**src/rtl/prog_loader_if.sv**
```systemverilog
// Host byte stream and memory port bundle for the boot-time program loader.
// Latency: none (wires only).
// Backpressure: s_ready from the loader throttles the host; the memory side has none.
// Ports: s_valid/s_data/s_ready host bytes; mem_addr/mem_din/mem_we/mem_dout memory port.
// master = loader side, slave = host + memory side.
interface prog_loader_if #(
    parameter int ADDR_WIDTH = 16,
    parameter int REG_WIDTH  = 8
);
    logic                  s_valid;
    logic [REG_WIDTH-1:0]  s_data;
    logic                  s_ready;
    logic [ADDR_WIDTH-1:0] mem_addr;
    logic [REG_WIDTH-1:0]  mem_din;
    logic                  mem_we;
    logic [REG_WIDTH-1:0]  mem_dout;

    modport master (
        input  s_valid, s_data, mem_dout,
        output s_ready, mem_addr, mem_din, mem_we
    );

    modport slave (
        output s_valid, s_data, mem_dout,
        input  s_ready, mem_addr, mem_din, mem_we
    );
endinterface

```
**src/rtl/prog_loader.sv**
```systemverilog
// Boot-time loader: holds the core in reset, streams a host image into memory, optionally verifies it by checksum, then releases reset and fires trigger_program.
// Latency: start -> WRITE next cycle; L write cycles; L+1 verify cycles; RELEASE, TRIGGER, DONE one cycle apart.
// Backpressure: s_ready high only in WRITE; a missing s_valid stalls WRITE indefinitely without writing.
// Ports: clk, reset_n (async active-low); start/base_addr/length/verify_en session request;
//        bus (host stream + memory port); manual_mem, core_reset_n, trigger_program, busy, done, error status.
module prog_loader #(
    parameter int ADDR_WIDTH = 16,
    parameter int REG_WIDTH  = 8
) (
    input  logic                  clk,
    input  logic                  reset_n,
    input  logic                  start,
    input  logic [ADDR_WIDTH-1:0] base_addr,
    input  logic [ADDR_WIDTH-1:0] length,
    input  logic                  verify_en,
    prog_loader_if.master         bus,
    output logic                  manual_mem,
    output logic                  core_reset_n,
    output logic                  trigger_program,
    output logic                  busy,
    output logic                  done,
    output logic                  error
);

    typedef enum logic [2:0] {
        ST_IDLE,
        ST_WRITE,
        ST_VERIFY,
        ST_RELEASE,
        ST_TRIGGER,
        ST_DONE,
        ST_ERROR
    } state_t;

    state_t                state_q;
    logic [ADDR_WIDTH-1:0] base_q;
    logic [ADDR_WIDTH-1:0] len_q;
    logic                  verify_q;
    // addr_q/rem_q serve the write pass, then are reloaded for the read pass.
    logic [ADDR_WIDTH-1:0] addr_q;
    logic [ADDR_WIDTH-1:0] rem_q;
    logic [REG_WIDTH-1:0]  wsum_q;
    logic [REG_WIDTH-1:0]  rsum_q;
    logic [REG_WIDTH-1:0]  rsum_d;
    // A read was issued last cycle, so mem_dout carries its data now.
    logic                  rd_pend_q;
    logic                  s_ready_q;
    logic                  core_reset_n_q;
    logic                  manual_mem_q;
    logic                  trigger_q;
    logic                  busy_q;
    logic                  done_q;
    logic                  error_q;

    logic                  wr_fire;
    logic                  rd_issue;

    always_comb begin
        wr_fire  = s_ready_q && bus.s_valid;
        rd_issue = (state_q == ST_VERIFY) && (rem_q != '0);
        rsum_d   = rsum_q + (rd_pend_q ? bus.mem_dout : '0);
    end

    // Write strobe, data and address follow the accepted byte in the same cycle.
    assign bus.s_ready  = s_ready_q;
    assign bus.mem_we   = wr_fire;
    assign bus.mem_din  = wr_fire ? bus.s_data : '0;
    assign bus.mem_addr = (state_q == ST_WRITE || state_q == ST_VERIFY) ? addr_q : '0;

    assign manual_mem      = manual_mem_q;
    assign core_reset_n    = core_reset_n_q;
    assign trigger_program = trigger_q;
    assign busy            = busy_q;
    assign done            = done_q;
    assign error           = error_q;

    always_ff @(posedge clk or negedge reset_n) begin
        if (!reset_n) begin
            state_q        <= ST_IDLE;
            base_q         <= '0;
            len_q          <= '0;
            verify_q       <= 1'b0;
            addr_q         <= '0;
            rem_q          <= '0;
            wsum_q         <= '0;
            rsum_q         <= '0;
            rd_pend_q      <= 1'b0;
            s_ready_q      <= 1'b0;
            core_reset_n_q <= 1'b0;
            manual_mem_q   <= 1'b1;
            trigger_q      <= 1'b0;
            busy_q         <= 1'b0;
            done_q         <= 1'b0;
            error_q        <= 1'b0;
        end else begin
            trigger_q <= 1'b0;
            case (state_q)
                ST_IDLE, ST_DONE, ST_ERROR: begin
                    if (start) begin
                        base_q    <= base_addr;
                        len_q     <= length;
                        verify_q  <= verify_en;
                        addr_q    <= base_addr;
                        rem_q     <= length;
                        wsum_q    <= '0;
                        rsum_q    <= '0;
                        rd_pend_q <= 1'b0;
                        busy_q    <= 1'b1;
                        done_q    <= 1'b0;
                        error_q   <= 1'b0;
                        if (length == '0) begin
                            // Nothing to load: release the core straight away.
                            state_q        <= ST_RELEASE;
                            core_reset_n_q <= 1'b1;
                            manual_mem_q   <= 1'b0;
                        end else begin
                            state_q        <= ST_WRITE;
                            s_ready_q      <= 1'b1;
                            core_reset_n_q <= 1'b0;
                            manual_mem_q   <= 1'b1;
                        end
                    end
                end

                ST_WRITE: begin
                    if (wr_fire) begin
                        addr_q <= addr_q + ADDR_WIDTH'(1);
                        rem_q  <= rem_q - ADDR_WIDTH'(1);
                        wsum_q <= wsum_q + bus.s_data;
                        if (rem_q == ADDR_WIDTH'(1)) begin
                            s_ready_q <= 1'b0;
                            if (verify_q) begin
                                state_q <= ST_VERIFY;
                                addr_q  <= base_q;
                                rem_q   <= len_q;
                            end else begin
                                state_q        <= ST_RELEASE;
                                core_reset_n_q <= 1'b1;
                                manual_mem_q   <= 1'b0;
                            end
                        end
                    end
                end

                ST_VERIFY: begin
                    rsum_q    <= rsum_d;
                    rd_pend_q <= rd_issue;
                    if (rd_issue) begin
                        addr_q <= addr_q + ADDR_WIDTH'(1);
                        rem_q  <= rem_q - ADDR_WIDTH'(1);
                    end else if (rsum_d == wsum_q) begin
                        // Compare cycle: rsum_d already includes the final read byte.
                        state_q        <= ST_RELEASE;
                        core_reset_n_q <= 1'b1;
                        manual_mem_q   <= 1'b0;
                    end else begin
                        // Core stays in reset and the loader keeps the memory port.
                        state_q <= ST_ERROR;
                        busy_q  <= 1'b0;
                        error_q <= 1'b1;
                    end
                end

                ST_RELEASE: begin
                    state_q   <= ST_TRIGGER;
                    trigger_q <= 1'b1;
                end

                ST_TRIGGER: begin
                    state_q <= ST_DONE;
                    busy_q  <= 1'b0;
                    done_q  <= 1'b1;
                end

                default: begin
                    state_q <= ST_IDLE;
                end
            endcase
        end
    end

endmodule

```
**src/flat_wrapper.sv**
```systemverilog
// flat-port wrapper written by rule: the top's interface ports become plain ports
module prog_loader_flat 
#(
    parameter int ADDR_WIDTH = 16,
    parameter int REG_WIDTH  = 8
)
  (clk, reset_n, start, base_addr, length, verify_en, manual_mem, core_reset_n, trigger_program, busy, done, error, bus_s_valid, bus_s_data, bus_mem_dout, bus_s_ready, bus_mem_addr, bus_mem_din, bus_mem_we);
  prog_loader_if #(.ADDR_WIDTH(ADDR_WIDTH), .REG_WIDTH(REG_WIDTH)) bus_i ();
  input  logic clk;
  input  logic reset_n;
  input  logic start;
  input  logic [ADDR_WIDTH-1:0] base_addr;
  input  logic [ADDR_WIDTH-1:0] length;
  input  logic verify_en;
  output logic manual_mem;
  output logic core_reset_n;
  output logic trigger_program;
  output logic busy;
  output logic done;
  output logic error;
  input wire logic [$bits(bus_i.s_valid)-1:0] bus_s_valid;
  input wire logic [$bits(bus_i.s_data)-1:0] bus_s_data;
  input wire logic [$bits(bus_i.mem_dout)-1:0] bus_mem_dout;
  output wire logic [$bits(bus_i.s_ready)-1:0] bus_s_ready;
  output wire logic [$bits(bus_i.mem_addr)-1:0] bus_mem_addr;
  output wire logic [$bits(bus_i.mem_din)-1:0] bus_mem_din;
  output wire logic [$bits(bus_i.mem_we)-1:0] bus_mem_we;
  assign bus_i.s_valid = bus_s_valid;
  assign bus_i.s_data = bus_s_data;
  assign bus_i.mem_dout = bus_mem_dout;
  assign bus_s_ready = bus_i.s_ready;
  assign bus_mem_addr = bus_i.mem_addr;
  assign bus_mem_din = bus_i.mem_din;
  assign bus_mem_we = bus_i.mem_we;
  prog_loader #(.ADDR_WIDTH(ADDR_WIDTH), .REG_WIDTH(REG_WIDTH)) u_core (.clk(clk), .reset_n(reset_n), .start(start), .base_addr(base_addr), .length(length), .verify_en(verify_en), .bus(bus_i), .manual_mem(manual_mem), .core_reset_n(core_reset_n), .trigger_program(trigger_program), .busy(busy), .done(done), .error(error));
endmodule
```
**config.mk**
```make
export PLATFORM = ihp-sg13g2
export DESIGN_NAME = prog_loader_flat
export DESIGN_NICKNAME = d
export VERILOG_FILES = /design/src/rtl/prog_loader_if.sv /design/src/rtl/prog_loader.sv /design/src/flat_wrapper.sv
export SDC_FILE = /design/constraint.sdc
export NUM_CORES = 1
export LEC_CHECK = 0
export BUFFER_PORTS_ARGS = -buffer_cell sg13g2_buf_2
export CAP_MARGIN = 20
export CORE_MARGIN = 30
export CORE_UTILIZATION = 41
export DETAILED_ROUTE_END_ITERATION = 8
export RECOVER_POWER = 50
export SETUP_SLACK_MARGIN = 0.05
export SYNTH_ARGS = -nofsm -noshare
export SYNTH_HDL_FRONTEND = slang
export SYNTH_SLANG_ARGS = --single-unit
```
**constraint.sdc**
```tcl
create_clock -name clk -period 2.5 [get_ports clk]
set_input_delay 0.375 -clock clk [delete_from_list [all_inputs] [get_ports clk]]
set_output_delay 0.375 -clock clk [all_outputs]
set_load 0.02 [all_outputs]
```
==> results of run 1 <==
[sequential cells by signal, summed over array words and instances (netlist names)]
| name | flops |
|---|---|
| u_core.bus.s_ready | 1 |
| u_core.wsum_q | 8 |
| u_core.error | 1 |
| u_core.base_q | 16 |
| u_core.rsum_q | 8 |
| u_core.rem_q | 16 |
| u_core.len_q | 16 |
| u_core.state_q | 3 |
| u_core.trigger_program | 1 |
| u_core.manual_mem | 1 |
| u_core.busy | 1 |
| u_core.addr_q | 16 |
| u_core.verify_q | 1 |
| u_core.core_reset_n | 1 |
| u_core.rd_pend_q | 1 |
| u_core.done | 1 |
[logic make-up (layout without fill, tap and decap cells)]
| family | count (synthesis) | in the layout | share of synthesized area, % |
|---|---|---|---|
| buffers and inverters | 93 | 205 | 7.651 |
| muxes | 36 | 36 | 5.852 |
| and+or+nand+nor | 307 | 307 | 24.85 |
| DFF | 92 | 92 | 40.27 |
| AOI/OAI and AO/OA | 197 | 197 | 18.01 |
| xor gates and xnor gates | 26 | 26 | 3.372 |
[Yosys cell counts, drive strengths merged (28+ instances only)]
library cell and n:
a21oi 56, a221oi 28, and2 30, buf 59, dfrbpq 92, inv 34, mux2 36, nand2 58
nand3 43, nor2 52, nor3 36, o21ai 90
[cell type report]
class / instances / share of cell area, %
Clock buffer: 17 / 5.985
Clock inverter: 4 / 0.1739
Inverter: 34 / 1.478
Multi-Input combinational cell: 566 / 46.56
Sequential cell: 92 / 35.99
Timing Repair Buffer: 150 / 9.810
[metrics by stage]
stage | cells | setup slack [ns]
global placement | 842 | 0.6080
global route | 863 | 0.3707
CTS | 863 | 0.5148
floorplan | 751 | 0.7393
detailed placement | 842 | 0.5749
finish | 863 | 0.5481
[worst paths after layout]
kind	startpoint	slack [ns]	depth (start not counted)	endpoint
min	verify_en	0.28	2	u_core.verify_q$_DFFE_PN0P_
max in group asynchronous	reset_n	1.35	4	u_core.error$_DFFE_PN0P_
max reg2reg	u_core.rem_q[5]$_DFFE_PN0P_	0.60	10	u_core.addr_q[13]$_DFFE_PN0P_
min in group asynchronous	reset_n	0.40	1	u_core.len_q[11]$_DFFE_PN0P_
max	u_core.state_q[1]$_DFFE_PN0P_	0.55	7	bus_mem_addr[4]
min reg2reg	u_core.rem_q[10]$_DFFE_PN0P_	0.30	2	u_core.rem_q[10]$_DFFE_PN0P_
[power by group through the flow]
stage	Sequential, W	Combinational, W	Clock (W)
after floorplan	0.00322	0.00222	0
after global placement	0.00338	0.00261	0
after detailed placement	0.00338	0.00263	0
after CTS	0.00337	0.00265	0.00144
after global routing	0.00344	0.00294	0.00149
final	0.00336	0.00264	0.00142
[cell usage in the layout (no fill, tap or decap), drive strengths merged, types with 19 or more instances in the layout]
master | Yosys | routed
buf | 59 | 167
nand3 | 43 | 43
nor2 | 52 | 52
a221oi | 28 | 28
a21oi | 56 | 56
nor4 | 19 | 19
inv | 34 | 38
dfrbpq | 92 | 92
o21ai | 90 | 90
mux2 | 36 | 36
and2 | 30 | 30
nand2 | 58 | 58
nor3 | 36 | 36
[per-layer routing]
layer,part of all wire [%],global-route usage (%),vias up,routed length (um)
Metal1,-,-,2952,-
Metal2,52,14.28,2590,12190
Metal3,47,10.41,86,11070
Metal4,1.3,0,0,296
Metal5,0,0,-,0
==> results.json, run 1 <==
{
  "cp_slowest_stage_delay_ns": 0.23,
  "cp_common_cell": "buf_1",
  "cts_buffers": 17,
  "critPathRequiredTime_ns": 2.12,
  "crit_slowest_cell": "dfrbpq_1",
  "gp_congestion": 0.5273,
  "peakVddDrop_uv": 8299,
  "die_x_um": 225.2,
  "p_sw_share_pct": 32.21,
  "initial_core_util_pct": 41.83,
  "period_share_pct": 78.07,
  "wire_per_inst_um": 27.30,
  "synth_cells": 751,
  "dp_hpwl_mm": 18.90,
  "fill_cells": 1634,
  "critPathMaxFanout": 8,
  "p_seq_share_pct": 45.3,
  "routed_via_density": 6.521,
  "max_cap_viol_count": 0,
  "grt_usage_pct": 6.081,
  "p_sw_w": 0.002390,
  "syn_nets": 804,
  "hold_viol_final": 0,
  "power.density_nw_per_um2": 592.5,
  "tightest_slew_ns": 0.4434,
  "ctsLongestPathBuffers": 2,
  "io_buffers": 84,
  "postCtsSetupBuffers": 0,
  "synth_largest_area_cell": "dfrbpq_1",
  "ys_warn_count": 1,
  "worst_setup_path_start_kind": "flop",
  "fp.dieArea_um2": 50730,
  "stdcell_area_um2": 12520,
  "pin_count": 85,
  "synth_area_um2": 11190,
  "antenna_found_initial": 0,
  "crit_family": "buffers and inverters",
  "cp.arrival_ns": 1.58,
  "synthToLayoutAreaGrowth_pct": 11.87,
  "synth_ff_type": "dfrbpq_1",
  "rows": 43,
  "die_h_um": 225.2,
  "dr.first_iter.drc_count": 295,
  "htree_levels": 4,
  "cts.clk_slew.worst_paths_ns": 0.03,
  "status": "finished, violations left",
  "cts_tree": "done",
  "cts_resized": 0,
  "min_path_type": "input pin to flop",
  "worstSetupEndpointType": "output pin",
  "setup_violations": 0,
  "cts_sinks": 92,
  "p_total_w": 0.007419,
  "period_minus_slack_ns": 1.952,
  "path_buf_inv": 4,
  "grt_max_degree": 17,
  "share_comb_of_total_power_pct": 35.6,
  "num_tap_cells": 0,
  "clock_latency_ns": 0.30,
  "grt_pass1_vias": 5684,
  "dpl_cell_area_um2": 11770,
  "p_clk_share_pct": 19.1,
  "violations": "max-fanout violations",
  "synth_top_area_share_pct": 40.27,
  "avgSynthCellArea_um2": 14.90,
  "crit_chain": "inv_1 > nand2_1 > a21oi_1 > buf_1 > buf_1 > and2_1 > buf_2",
  "relSlewSlack_pct": 82.32,
  "nets": 914,
  "postLayoutCoreUtil_pct": 46.79,
  "slew_viol_final": 0,
  "finalSetupTns_ns": 0,
  "grt_overflow": 0,
  "power.internal_w": 0.005028,
  "seq_area_um2": 4507,
  "synth_cell_type_count": 37,
  "drc": 0,
  "diodes": 0,
  "drt-total-wl_mm": 23.56,
  "grt_pass1_wl_mm": 36.66,
  "postCtsHoldBufs": 0,
  "final_antenna_net_count": 0,
  "fmax_mhz": 512.3,
  "p_leak_nw": 949.2,
  "drv_fanout": 1,
  "dr.pass1.iters": 4,
  "root_buffer": "buf_8",
  "drive_above_1_share_pct": 12.51,
  "multi_input_area_um2": 5830,
  "dr_total_vias": 5628,
  "rsz0062_at_grt": "false",
  "clock_skew_ns": 0.006174,
  "synth_area_leaders": "dfrbpq_1, o21ai_1, mux2_1, a21oi_1, nand2_1",
  "yosys_register_bits": 92,
  "core_area_um2": 26760,
  "yosysSeqAreaShare_pct": 40.27,
  "timing.hold.ws_ns": 0.2755,
  "path_class": "flop to output pin"
}
(Power assumes the default switching activity.)
==> run 2, diff against run 1 <==
==> constraint.sdc (replaced) <==
create_clock -name clk -period 1.9 [get_ports clk]
set_input_delay 0.285 -clock clk [delete_from_list [all_inputs] [get_ports clk]]
set_output_delay 0.285 -clock clk [all_outputs]
set_load 0.02 [all_outputs]
==> run 2 against run 1 <==
The flow still finishes with violations (max-fanout violations). Register-to-register slack got worse by 0.33 ns. Critical path depth fell by 1. Via count rose by 1.2%. Largest cell class unchanged. Wire length rose by 1.3%. Final cell count rose by 1.9%. Highest routed layer unchanged. Count of clock-buffer cells in the layout did not move. Utilization rose by 0.69 points. Largest power group unchanged. Clock skew rose by 0.0028 ns.
==> results.json, run 2 (synthesis results as in run 1) <==
{
  "initial_core_util_pct": 41.83,
  "final_cell_mix": "dfrbpq_1, o21ai_1, buf_2, buf_1, nand2_1",
  "seq_area_um2": 4507,
  "nets": 930,
  "relSlewSlack_pct": 88.34,
  "p_total_w": 0.009845,
  "grt_usage_pct": 6.210,
  "num_tap_cells": 0,
  "p_leak_nw": 944.4,
  "dr_total_vias": 5698,
  "drc": 0,
  "peakVddDrop_uv": 16520,
  "grt_pass1_wl_mm": 37.08,
  "grt_overflow": 0,
  "fp.dieArea_um2": 50730,
  "grt_max_degree": 17,
  "grt_pass1_vias": 5698,
  "metal2_length_mm": 12.08,
  "fill_cells": 1609,
  "drt-total-wl_mm": 23.87,
  "synthToLayoutAreaGrowth_pct": 13.52,
  "fmax_mhz": 578.4,
  "dpl_cell_area_um2": 11920,
  "dr_wl_metal4_um": 783,
  "root_buffer": "buf_8",
  "worst-r2r-setup-slack_ns": 0.27,
  "ctsLongestPathBuffers": 2,
  "io_buffers": 84,
  "worst_setup_path_start_kind": "flop",
  "cts_buffers": 17,
  "drv_fanout": 1,
  "antenna_found_initial": 0,
  "dp_hpwl_mm": 19.09,
  "rsz0062_at_grt": "true",
  "timing.hold.ws_ns": 0.1870,
  "period_minus_slack_ns": 1.729,
  "dr.first_iter.drc_count": 267,
  "final_common_cell": "dfrbpq_1",
  "drive_above_1_share_pct": 13.88,
  "clock_skew_ns": 0.008993,
  "pin_count": 85,
  "die_h_um": 225.2,
  "final_antenna_net_count": 0,
  "highest_layer": "Metal4",
  "max_cap_viol_count": 0,
  "hold_viol_final": 0,
  "stdcell_area_um2": 12710,
  "multi_input_area_um2": 5870,
  "cp.arrival_ns": 1.44,
  "die_x_um": 225.2,
  "wl_metal3_mm": 11.01,
  "critPathMaxFanout": 8,
  "dr.pass1.iters": 4,
  "slew_viol_final": 0,
  "diodes": 0,
  "cts_sinks": 92,
  "crit_end": "bus_mem_addr[3]",
  "worstSetupEndpointType": "output pin",
  "violations": "max-fanout violations",
  "cts.clk_slew.worst_paths_ns": 0.03,
  "critPathRequiredTime_ns": 1.62,
  "status": "finished, violations left",
  "path_class": "flop to output pin",
  "rows": 43,
  "gp_congestion": 0.5323,
  "timing.rr.end": "u_core.addr_q[13]$_DFFE_PN0P_",
  "finalSetupTns_ns": 0,
  "core_area_um2": 26760,
  "power.density_nw_per_um2": 774.8,
  "clock_latency_ns": 0.30,
  "setup_violations": 0,
  "timing.rr.start": "u_core.rem_q[5]$_DFFE_PN0P_",
  "wire_per_inst_um": 27.16,
  "routed_via_density": 6.482,
  "cts_tree": "done",
  "htree_levels": 4,
  "tightest_slew_ns": 0.2925,
  "r2r_cells": 8,
  "critical_path.startpoint": "u_core.state_q[1]$_DFFE_PN0P_",
  "min_path_type": "input pin to flop",
  "period_share_pct": 90.99
}
## run 2: changes by cell type in the layout (fill, tap and decap cells not counted), sizes merged
cell  delta
buf     +16
## run 2: metrics by stage
step | utilization (%) | setup WS, ns | instances
2_1_floorplan | - | 0.2293 | 751
3_3_place_gp | 44.55 | 0.1049 | 857
3_5_place_dp | 44.55 | 0.08112 | 857
4_1_cts | 47.43 | 0.05986 | 878
5_1_grt | 47.48 | 0.03675 | 879
6_report | 47.48 | 0.1712 | 879
## run 2: worst min-delay path by stage
stage / cells after the start / from / end / slack [ns]
4_1_cts: 2 / base_addr[0] / u_core.base_q[0]$_DFFE_PN0P_ / 0.16
2_1_floorplan: 2 / u_core.rem_q[10]$_DFFE_PN0P_ / u_core.rem_q[10]$_DFFE_PN0P_ / 0.27
6_report: 2 / verify_en / u_core.verify_q$_DFFE_PN0P_ / 0.19
3_5_place_dp: 2 / u_core.rem_q[10]$_DFFE_PN0P_ / u_core.rem_q[10]$_DFFE_PN0P_ / 0.29
5_1_grt: 2 / base_addr[0] / u_core.base_q[0]$_DFFE_PN0P_ / 0.15
3_3_place_gp: 2 / u_core.rem_q[10]$_DFFE_PN0P_ / u_core.rem_q[10]$_DFFE_PN0P_ / 0.28
## run 2: critical path, cell delays in order, from the launching register on
cell and delay [ns]:
dfrbpq_1 0.24, inv_1 0.11, nand2_1 0.17, a21o_1 0.23
buf_1 0.19, nor2_1 0.09, buf_2 0.12
## run 2: power by group
part / internal [W] / switching, W
sequential: 0.00391 / 0.000536
combinational: 0.00149 / 0.00204
clock: 0.00127 / 0.000601
total: 0.00667 / 0.00318
## run 2: cell type report
cell class,count,share of cell area [%]
Timing Repair Buffer,166,10.81
Inverter,34,1.457
Multi-Input combinational cell,566,46.19
Clock buffer,17,5.897
Sequential cell,92,35.47
Clock inverter,4,0.1714
## run 2: per-layer routing
layer	up-vias	GRT usage, %
Metal2	2584	15.03
Metal3	128	10.29
Metal5	-	0
Metal4	0	0
Metal1	2986	-
## run 2: timing repair
item / in CTS / in global routing
gates resized for setup: 0 / 6
setup buffers: 0 / 1
endpoints found under the hold margin: 0 / 0
endpoints found under the setup margin: 0 / 39
hold buffers: 0 / 0
